`src/rtl/riscv_pkg.sv`:
```
// Shared constants for the RV32I pipeline.
// Imported by every stage module.
package riscv_pkg;

  localparam int          XLEN          = 32;
  localparam logic [31:0] NOP_INSTR     = 32'h0000_0013;
  localparam logic [31:0] RESET_PC_DFLT = 32'h0000_0000;

endpackage

```
`src/rtl/pc_reg.sv`:
```
// Program counter with next-PC selection.
// Redirect targets are word-aligned on entry.
module pc_reg #(
  parameter int              XLEN     = 32,
  parameter logic [XLEN-1:0] RESET_PC = '0
) (
  input  logic            clk,
  input  logic            rst_n,
  input  logic            i_en,
  input  logic            i_redirect,
  input  logic [XLEN-1:0] i_redirect_pc,
  output logic [XLEN-1:0] o_pc,
  output logic [XLEN-1:0] o_pc4
);

  logic [XLEN-1:0] r_pc;
  logic [XLEN-1:0] w_pc4;
  logic [XLEN-1:0] w_next;

  assign w_pc4  = r_pc + XLEN'(4);
  assign w_next = i_redirect
                ? (i_redirect_pc & ~XLEN'(3))
                : w_pc4;

  always_ff @(posedge clk) begin
    if (!rst_n)
      r_pc <= RESET_PC;
    else if (i_en)
      r_pc <= w_next;
  end

  assign o_pc  = r_pc;
  assign o_pc4 = w_pc4;

endmodule

```
`src/rtl/if_stage.sv`:
```
// Instruction fetch: PC, imem address, IF/ID register.
// Redirect squashes the wrong-path fetch held in IF/ID.
module if_stage
  import riscv_pkg::*;
#(
  parameter int                 XLEN     = riscv_pkg::XLEN,
  parameter int                 IMEM_AW  = 6,
  parameter logic [XLEN-1:0]    RESET_PC = XLEN'(RESET_PC_DFLT)
) (
  input  logic               clk,
  input  logic               rst_n,
  input  logic               stall_i,
  input  logic               redirect_i,
  input  logic [XLEN-1:0]    redirect_pc_i,
  output logic [IMEM_AW-1:0] imem_ra_o,
  input  logic [31:0]        imem_data_i,
  output logic [XLEN-1:0]    pc_o,
  output logic [XLEN-1:0]    if_id_pc_o,
  output logic [XLEN-1:0]    if_id_pc4_o,
  output logic [31:0]        if_id_instr_o,
  output logic               if_id_valid_o
);

  logic [XLEN-1:0] w_pc;
  logic [XLEN-1:0] w_pc4;
  logic            w_pc_en;

  logic [XLEN-1:0] r_if_pc;
  logic [XLEN-1:0] r_if_pc4;
  logic [31:0]     r_if_instr;
  logic            r_if_valid;

  assign w_pc_en = ~stall_i | redirect_i;

  pc_reg #(
    .XLEN     (XLEN),
    .RESET_PC (RESET_PC)
  ) u_pc_reg (
    .clk           (clk),
    .rst_n         (rst_n),
    .i_en          (w_pc_en),
    .i_redirect    (redirect_i),
    .i_redirect_pc (redirect_pc_i),
    .o_pc          (w_pc),
    .o_pc4         (w_pc4)
  );

  assign imem_ra_o = w_pc[IMEM_AW+1:2];

  always_ff @(posedge clk) begin
    if (!rst_n || redirect_i) begin
      r_if_pc    <= '0;
      r_if_pc4   <= '0;
      r_if_instr <= NOP_INSTR;
      r_if_valid <= 1'b0;
    end else if (!stall_i) begin
      r_if_pc    <= w_pc;
      r_if_pc4   <= w_pc4;
      r_if_instr <= imem_data_i;
      r_if_valid <= 1'b1;
    end
  end

  assign pc_o          = w_pc;
  assign if_id_pc_o    = r_if_pc;
  assign if_id_pc4_o   = r_if_pc4;
  assign if_id_instr_o = r_if_instr;
  assign if_id_valid_o = r_if_valid;

endmodule
```
`config.mk`:
```
export PLATFORM = asap7
export DESIGN_NAME = if_stage
export DESIGN_NICKNAME = d
export VERILOG_FILES = /design/src/rtl/riscv_pkg.sv /design/src/rtl/pc_reg.sv /design/src/rtl/if_stage.sv
export SDC_FILE = /design/constraint.sdc
export NUM_CORES = 1
export LEC_CHECK = 0
export ABC_AREA = 1
export BUFFER_PORTS_ARGS = -buffer_cell BUFx2_ASAP7_75t_R
export CAP_MARGIN = 20
export CORE_ASPECT_RATIO = 2
export CORE_MARGIN = 2
export CORE_UTILIZATION = 35
export CORNER = BC
export DETAILED_ROUTE_END_ITERATION = 8
export GPL_TIMING_DRIVEN = 0
export HOLD_SLACK_MARGIN = 15.0
export PLACE_DENSITY_LB_ADDON = 0.05
export SLEW_MARGIN = 30
export SYNTH_ARGS = -nofsm -noshare
export SYNTH_HDL_FRONTEND = slang
export SYNTH_HIERARCHICAL = 1
export SYNTH_MINIMUM_KEEP_SIZE = 0
export SYNTH_SLANG_ARGS = --single-unit
export TNS_END_PERCENT = 20
```
`constraint.sdc`:
```
# times in ps, capacitances in fF
create_clock -name clk -period 180 [get_ports clk]
set_input_delay 9 -clock clk [delete_from_list [all_inputs] [get_ports clk]]
set_output_delay 9 -clock clk [all_outputs]
set_load 10 [all_outputs]
```
==> impl_metrics.ini, run 1 <==
[status]
status = finished with violations
violations = setup timing

[logic_synthesis]
synth_xor_area_frac = 0.0361
syn_inst = 862
yosysWarnings = 33
synth_seq_area_share = 0.362
synth_comb_area_leader = simple AND/OR/NAND/NOR gates
yosys.area_share.adder = 0
synth-seq-cells = 127
ys_types = 25
synthArstFlopShare = 0
synth_area_leaders = DFFHQNx1, NAND2x1, AOI21x1, INVx1, NOR2x1
synth_top_cell_by_area = DFFHQNx1
yosys.area_share.simple = 0.294
yosysMostFrequentCell = NAND2x1
synth.top_cell.area_share = 0.362
synth_common_cells = NAND2x1, INVx1, DFFHQNx1
synth_area_um2 = 102
avgSynthCellArea_um2 = 0.119
synth_flop_cell = DFFHQNx1
synth_compound_area_frac = 0.200

[final_layout]
multi_input_area_um2 = 55.5
drive_above_1_share = 0.500
final_cell_area_um2 = 154
final_nets = 1446
area_growth_pct = 50.4
layout.area.seq_um2 = 37.2
n_antenna_cell = 0
n_fill_cell = 1659
finalNonFillerCells = 1567

[sta]
worst_slew_pin_slew_ps = 53.3
rsz0062_at_grt = true
drv_slew = 0
fmax_ghz = 5.07
clock_skew_ps = 5.40
setup_viol = 39
period_share = 1.10
slew_headroom = 0.833
layout_setup_ws_ps = -17.3
period_minus_slack_ps = 197
finalHoldViolCount = 0

[flow_run]
drv_cap = 0

[die]
die_y_um = 28.2
rows = 88
ioPinCount = 203
core_area_um2 = 285
die_w_um = 16.1
initial_core_util = 0.359
design.die.area_um2 = 453

[clocking]
cts_root_buf = BUFx8
clock_latency_ps = 60
numCtsBuffers = 17
tritoncts = built
h-tree-depth = 4
cts.sink_count = 127
clock_path_buffers = 2
clkSlewWorstSetupHoldPaths_ps = 9

[power]
leakage_nw = 98.0
ir_drop_v = 0.00932
power.density_nw_per_um2 = 22700

[route]
route.detailed.drc = 0
drt_wl_total_um = 3110
drtAntennaViolNets = 0
num_vias = 8717
avgViaCountPerCell = 5.56
wl_per_cell_um = 1.99
first_pass_iters = 4
drt-initial-drc-count = 83

[setup_path]
start_kind = register
cp_max_fo = 4
cp.arrival_ps = 242
r2r_slack_ps = -17
worst_r2r_path_depth = 8
slowest_stage = DFFHQNx1
required_ps = 225
slowest_delay_ps = 45
end_kind = register
timing.setup.critical_path_class = register to register
crit_family = simple AND/OR/NAND/NOR gates
r2r-end = u_pc_reg/o_pc[22]$_SDFFE_PN0P_
reg2reg_from = u_pc_reg/o_pc[4]$_SDFFE_PN0P_
path_cells = NOR2x1, NAND2x2, NOR2x2, NAND2x2, NOR2x1, XOR2x2, OAI21x1, AOI21x1
path_buf_inv = 0

[global_route]
grt_pass1_wl_um = 4680
grt_max_degree = 17
grt_overflow = 0
grt_pass1_vias = 8645
grt_use_total = 0.0833

[placement]
gp_congestion = 0.566
post_dp_cell_area_um2 = 122
io_buffers = 197
place_inst = 1238
hpwlAfterDp_um = 2390

[worst_hold_path]
hold_depth = 7
hold_path.class = input port to register
hold_end = if_id_instr_o[13]$_SDFFE_PP0N_
hp-start = imem_data_i[13]
-- kinds of logic (layout without fill, tap and decap cells) --
family / count (synthesis) / after routing
buffers and inverters: 192 / 718
AND/OR/NAND/NOR: 333 / 333
XOR/XNOR: 23 / 23
flip-flops: 127 / 127
other: 1 / 4
AO/OA/AOI/OAI: 186 / 186
-- registers in the layout (all words and copies together), names as in the netlist --
register and cells:
u_pc_reg/o_pc 30, if_id_pc_o 32, if_id_pc4_o 32, if_id_valid_o 1, if_id_instr_o 32
-- tightest hold or removal path: cells and delay by family --
kind                   cells  cell delay, ps
AOI/OAI and AO/OA          1               6
buffers and inverters      5              61
and+or+nand+nor            1               8
-- what timing repair did --
action                                  in CTS  in global routing
gates resized for setup                     45                 25
endpoints found under the setup margin      49                 57
hold endpoints to repair                   127                  9
hold buffers                               259                  9
pin swaps                                   30                 10
cloned                                       0                  0
setup buffers                               22                  7
-- cell usage in the layout, fill, tap and decap left out, types with 13 or more instances in the layout --
cell type,instances
BUFx3,38
OA21x2,21
XOR2x2,23
INVx1,122
OAI21x1,13
NAND2x1,235
BUFx6f,19
BUFx2,495
BUFx16f,16
DFFHQNx1,118
AND2x2,13
AO21x1,34
AOI21x1,114
NOR2x2,15
NOR2x1,42
-- final cells by class --
cell class,count,share of cell area
clock inverters,3,0.00142
tie cells,4,0.00114
repair buffers,494,0.243
well taps,176,0.0334
flip-flops and latches,127,0.242
plain buffers,56,0.0336
clock buffers,29,0.0442
multi-input cells,542,0.361
inverters,136,0.0410
-- power breakdown --
| group | leakage, nW | total [W] | switching, W | internal, W |
|---|---|---|---|---|
| clock network | 6.72 | 0.00156 | 0.000507 | 0.00105 |
| logic | 70.2 | 0.000786 | 0.000461 | 0.000325 |
| registers | 21.0 | 0.00116 | 0.0000329 | 0.00112 |
-- per-stage QoR --
step	worst slack [ps]	hold WS (ps)	utilization	TNS [ps]	total power [W]
finish	-17.3	14.9	0.540	-317	0.00350
global route	-22.0	15.2	0.540	-535	0.00359
CTS	-16.4	11.9	0.532	-306	0.00351
detailed placement	-29.4	27.4	0.429	-965	0.00180
global placement	-30.4	27.3	0.429	-971	0.00180
floorplan	-6.53	13.9	-	-100	0.00167
-- worst max-delay path by stage --
stage                                      to  slack, ps  cells after the start                      startpoint
6_report       u_pc_reg/o_pc[22]$_SDFFE_PN0P_        -17                      8   u_pc_reg/o_pc[4]$_SDFFE_PN0P_
5_1_grt        u_pc_reg/o_pc[22]$_SDFFE_PN0P_        -22                      8   u_pc_reg/o_pc[4]$_SDFFE_PN0P_
4_1_cts        u_pc_reg/o_pc[22]$_SDFFE_PN0P_        -16                      8  u_pc_reg/o_pc[10]$_SDFFE_PN0P_
3_5_place_dp   u_pc_reg/o_pc[27]$_SDFFE_PN0P_        -29                      9                         stall_i
3_3_place_gp   u_pc_reg/o_pc[31]$_SDFFE_PN0P_        -30                      9                         stall_i
2_1_floorplan  u_pc_reg/o_pc[12]$_SDFFE_PN0P_         -7                      7   u_pc_reg/o_pc[2]$_SDFFE_PN0P_
-- per-layer routing --
layer  track usage  wire, um
M5          0.0211        79
M2           0.162      1170
M7               0         0
M6               0         0
M4          0.0360       266
M3           0.182      1600
(Power assumes the default switching activity.)
==> run 2, diff against run 1 <==
Settings changed: RECOVER_POWER set to 100.
==> run 2 against run 1 <==
  * The flow still finishes with violations (setup timing)
  * Final cell count stayed put
  * Wire length hardly changed
  * Power is 0.13% lower
  * Critical path depth stayed put
  * Register-to-register slack hardly changed
  * Sequential share of layout area is 0.062 points higher
  * Largest cell class unchanged
==> impl_metrics.ini, run 2 (synthesis gave the netlist of run 1 again) <==
[power]
power.density_nw_per_um2 = 22800
leakage_nw = 97.4
ir_drop_v = 0.00932
p_total_w = 0.00349

[route]
wl_per_cell_um = 1.99
drtAntennaViolNets = 0
num_vias = 8676
drt_wl_total_um = 3110
route.detailed.drc = 0
drt-initial-drc-count = 86
first_pass_iters = 4
avgViaCountPerCell = 5.54

[setup_path]
timing.setup.critical_path_class = register to register
start_kind = register
worst_r2r_path_depth = 8
cp.arrival_ps = 242
end_kind = register
required_ps = 225
cp_max_fo = 4

[die]
design.die.area_um2 = 453
die_y_um = 28.2
ioPinCount = 203
die_w_um = 16.1
core_area_um2 = 285
initial_core_util = 0.359
rows = 88

[sta]
setup_viol = 38
drv_slew = 0
slew_headroom = 0.815
finalHoldViolCount = 0
whs_ps = 14.9
period_minus_slack_ps = 197
period_share = 1.10
worst_slew_pin_slew_ps = 59.2
layout_setup_ws_ps = -17.2
clock_skew_ps = 5.40
rsz0062_at_grt = true
fmax_ghz = 5.07

[global_route]
grt_max_degree = 17
grt_pass1_wl_um = 4680
grt_overflow = 0
grt_pass1_vias = 8645
grt_use_total = 0.0833

[worst_hold_path]
hold_path.class = input port to register
hold_depth = 7

[final_layout]
utilization = 0.538
mostFrequentLayoutCells = BUFx2, NAND2x1, INVx1
final_nets = 1446
final_cell_area_um2 = 153
drive_above_1_share = 0.497
n_antenna_cell = 0
layout_commonest_cell = BUFx2
area_growth_pct = 50.0

[status]
status = finished with violations
violations = setup timing

[flow_run]
drv_cap = 0

[clocking]
clkSlewWorstSetupHoldPaths_ps = 9
clock_path_buffers = 2
cts.sink_count = 127
h-tree-depth = 4
clock_latency_ps = 60
cts_root_buf = BUFx8
numCtsBuffers = 17
tritoncts = built

[placement]
post_dp_cell_area_um2 = 122
io_buffers = 197
gp_congestion = 0.566
hpwlAfterDp_um = 2390
## run 2: cell count changes in the layout (fill, tap and decap cells not counted)
cell / delta
BUFx2: +10
BUFx3: -7
BUFx6f: -3
INVx1: +3
INVx2: -2
INVx4: -1
## run 2: repair_timing
action | 4_1_cts | 5_1_grt
setup endpoints to repair | 49 | 57
pin swaps | 30 | 10
resized for setup | 45 | 25
hold buffers | 259 | 9
setup buffers | 22 | 7
hold endpoints to repair | 127 | 9
## run 2: critical path, cell delays in order (launching register included)
cell and delay (ps):
DFFHQNx1 45, NOR2x1 19, NAND2x2 19, NOR2x2 20
NAND2x2 20, NOR2x1 11, XOR2x2 28, OAI21x1 8
AOI21x1 9
## run 2: report_power, final
part           internal [W]  switching (W)
Combinational      0.000321       0.000460
Clock               0.00105       0.000507
Sequential          0.00112      0.0000328
## run 2: stage by stage
| step | setup slack, ps | cells | setup TNS [ps] |
|---|---|---|---|
| 2_1_floorplan | -6.53 | 865 | -100 |
| 3_3_place_gp | -30.4 | 1238 | -971 |
| 3_5_place_dp | -29.4 | 1238 | -965 |
| 4_1_cts | -16.4 | 1551 | -306 |
| 5_1_grt | -22.0 | 1567 | -546 |
| 6_report | -17.2 | 1567 | -310 |
## run 2: final timing paths
kind / from / endpoint / slack [ps]
worst max-delay path: u_pc_reg/o_pc[4]$_SDFFE_PN0P_ / u_pc_reg/o_pc[22]$_SDFFE_PN0P_ / -17
worst min-delay path: imem_data_i[13] / if_id_instr_o[13]$_SDFFE_PP0N_ / 15
worst max register to register: u_pc_reg/o_pc[4]$_SDFFE_PN0P_ / u_pc_reg/o_pc[22]$_SDFFE_PN0P_ / -17
worst min register to register: if_id_pc_o[3]$_SDFFE_PP0N_ / if_id_pc_o[3]$_SDFFE_PP0N_ / 45
## run 2: area by class of cell
cell class / count / area, um2
buffer: 56 / 4.87
clock buffer: 29 / 6.79
clock inverter: 3 / 0.219
fill: 1669 / 131
inverter: 136 / 6.23
multi-input combinational: 542 / 55.5
sequential: 127 / 37.2
tap: 176 / 5.13
tie: 4 / 0.175
timing repair buffer: 494 / 37.3
## run 2: per-layer routing
metal,vias up,GRT usage,wire (um)
M1,3637,-,-
M4,73,0.0360,267
M5,0,0.0211,79
M3,372,0.182,1600
M6,0,0,0
M7,-,0,0
M2,4594,0.162,1170
==> run 3, diff against run 2 <==
Settings changed: CORE_MARGIN 2 to unset, CTS_BUF_LIST set to BUFx8_ASAP7_75t_R.
==> run 3 against run 2 <==
  * The run still ends with setup timing unresolved
  * Clock skew decreased by 0.83 ps
  * Sequential power about the same
  * Worst hold slack improved by 3.3 ps
  * Utilization decreased by 3.9 points
  * Critical path depth unchanged
  * Die area decreased by 19%
  * Via count decreased by 4.8%
  * Combinational power decreased by 6.6%
  * Non-clock buffer count decreased by 62
  * Register-to-register slack improved by 4 ps
  * Power decreased by 20%
  * Largest cell class unchanged
==> impl_metrics.ini, run 3 (synthesis gave the netlist of run 1 again) <==
[status]
status = finished with violations
violations = setup timing

[power]
p_total_w = 0.00279
ir_drop_v = 0.00621
leakage_nw = 89.9
power.density_nw_per_um2 = 19300

[clocking]
h-tree-depth = 4
clock_path_buffers = 2
cts_root_buf = BUFx8
tritoncts = built
clkSlewWorstSetupHoldPaths_ps = 13
clock_latency_ps = 50
cts.sink_count = 127
numCtsBuffers = 17

[sta]
fin_setup_tns_ps = -266
fmax_ghz = 5.17
layout_setup_ws_ps = -13.3
slew_headroom = 0.825
finalHoldViolCount = 0
setup_viol = 37
period_minus_slack_ps = 193
period_share = 1.07
drv_slew = 0
worst_slew_pin_slew_ps = 55.9
rsz0062_at_grt = true
clock_skew_ps = 4.57

[global_route]
grt_overflow = 0
grt_pass1_wl_um = 4300
grt_use_total = 0.0954
grt_max_degree = 17
grt_pass1_vias = 8364

[setup_path]
crit_family = simple AND/OR/NAND/NOR gates
start_kind = register
timing.setup.critical_path_class = register to register
cp_max_fo = 4
path_buf_inv = 1
slowest_stage = DFFHQNx2
slowest_delay_ps = 52
path_cells = NOR2x1, NAND2x2, NOR2x2, BUFx6f, AND2x4, XOR2x2, AO21x1, AND2x2
end_kind = register
required_ps = 222
cp.arrival_ps = 235

[route]
wl_m2_um = 1020
first_pass_iters = 4
num_vias = 8262
drt_wl_total_um = 2820
wl_m3_um = 1510
drt-initial-drc-count = 105
drtAntennaViolNets = 0
avgViaCountPerCell = 5.49
route.detailed.drc = 0
wl_per_cell_um = 1.87
route.m4.wl_um = 210

[die]
die_y_um = 26.2
initial_core_util = 0.353
die_w_um = 14.1
rows = 89
design.die.area_um2 = 369
ioPinCount = 203
core_area_um2 = 289

[final_layout]
final_cell_area_um2 = 144
layout.area.seq_um2 = 37.1
area_growth_pct = 41.3
final_nets = 1384
multi_input_area_um2 = 55.1
drive_above_1_share = 0.463
n_antenna_cell = 0
n_fill_cell = 1669
layout_commonest_cell = BUFx2
mostFrequentLayoutCells = BUFx2, NAND2x1, INVx1

[placement]
gp_congestion = 0.574
io_buffers = 197
post_dp_cell_area_um2 = 122
hpwlAfterDp_um = 2200

[flow_run]
drv_cap = 0

[worst_hold_path]
hold_path.class = input port to register
[run 3: cell types whose count changed in the layout (fill, tap and decap cells not counted), sizes merged]
cell  delta
INV      +7
BUF     -72
[run 3: final cells by class]
class                   count  share of cell area
clock inverters            10             0.00414
repair buffers            432               0.223
tie cells                   4             0.00121
plain buffers              56              0.0322
clock buffers              19              0.0230
multi-input cells         542               0.381
inverters                 136              0.0420
well taps                 178              0.0359
flip-flops and latches    127               0.257
[run 3: timing repair]
action                                 in CTS  in global routing
setup endpoints to repair                  44                 46
setup buffers                              27                  2
hold buffers                              206                  0
pin swaps                                  32                 18
resized for setup                          24                  7
endpoints found under the hold margin     107                  0
[run 3: where the power goes]
group	internal [W]	switching (W)
clock network	0.000493	0.000420
logic	0.000285	0.000445
registers	0.00112	0.0000310
total	0.00190	0.000896
[run 3: worst paths after layout]
path | endpoint | cells after the start | slack [ps] | from
worst max-delay path | u_pc_reg/o_pc[12]$_SDFFE_PN0P_ | 8 | -13 | u_pc_reg/o_pc[6]$_SDFFE_PN0P_
worst min-delay path | u_pc_reg/o_pc[10]$_SDFFE_PN0P_ | 6 | 18 | redirect_pc_i[10]
worst min register to register | if_id_pc_o[30]$_SDFFE_PP0N_ | 3 | 45 | if_id_pc_o[30]$_SDFFE_PP0N_
worst max register to register | u_pc_reg/o_pc[12]$_SDFFE_PN0P_ | 8 | -13 | u_pc_reg/o_pc[6]$_SDFFE_PN0P_
[run 3: worst min-delay path, stage by stage]
cell,delay [ps]
BUFx2,10
BUFx2,12
BUFx2,12
AO21x1,13
AO21x1,12
AND3x1,10
[run 3: layer usage]
metal	GRT usage	part of all wire	vias to the layer above
M2	0.179	0.36	4361
M1	-	-	3511
M4	0.0346	0.075	77
M5	0.0261	0.027	0
M3	0.220	0.54	313
M7	0	0	-
M6	0	0	0
[run 3: stage by stage]
stage | hold slack (ps) | setup slack (ps) | cells | utilization
4_1_cts | 16.0 | -10.5 | 1502 | 0.500
6_report | 18.2 | -13.3 | 1504 | 0.499
3_5_place_dp | 27.5 | -28.7 | 1240 | 0.423
2_1_floorplan | 13.9 | -6.53 | 865 | -
3_3_place_gp | 27.3 | -28.5 | 1240 | 0.423
5_1_grt | 15.5 | -18.1 | 1504 | 0.499
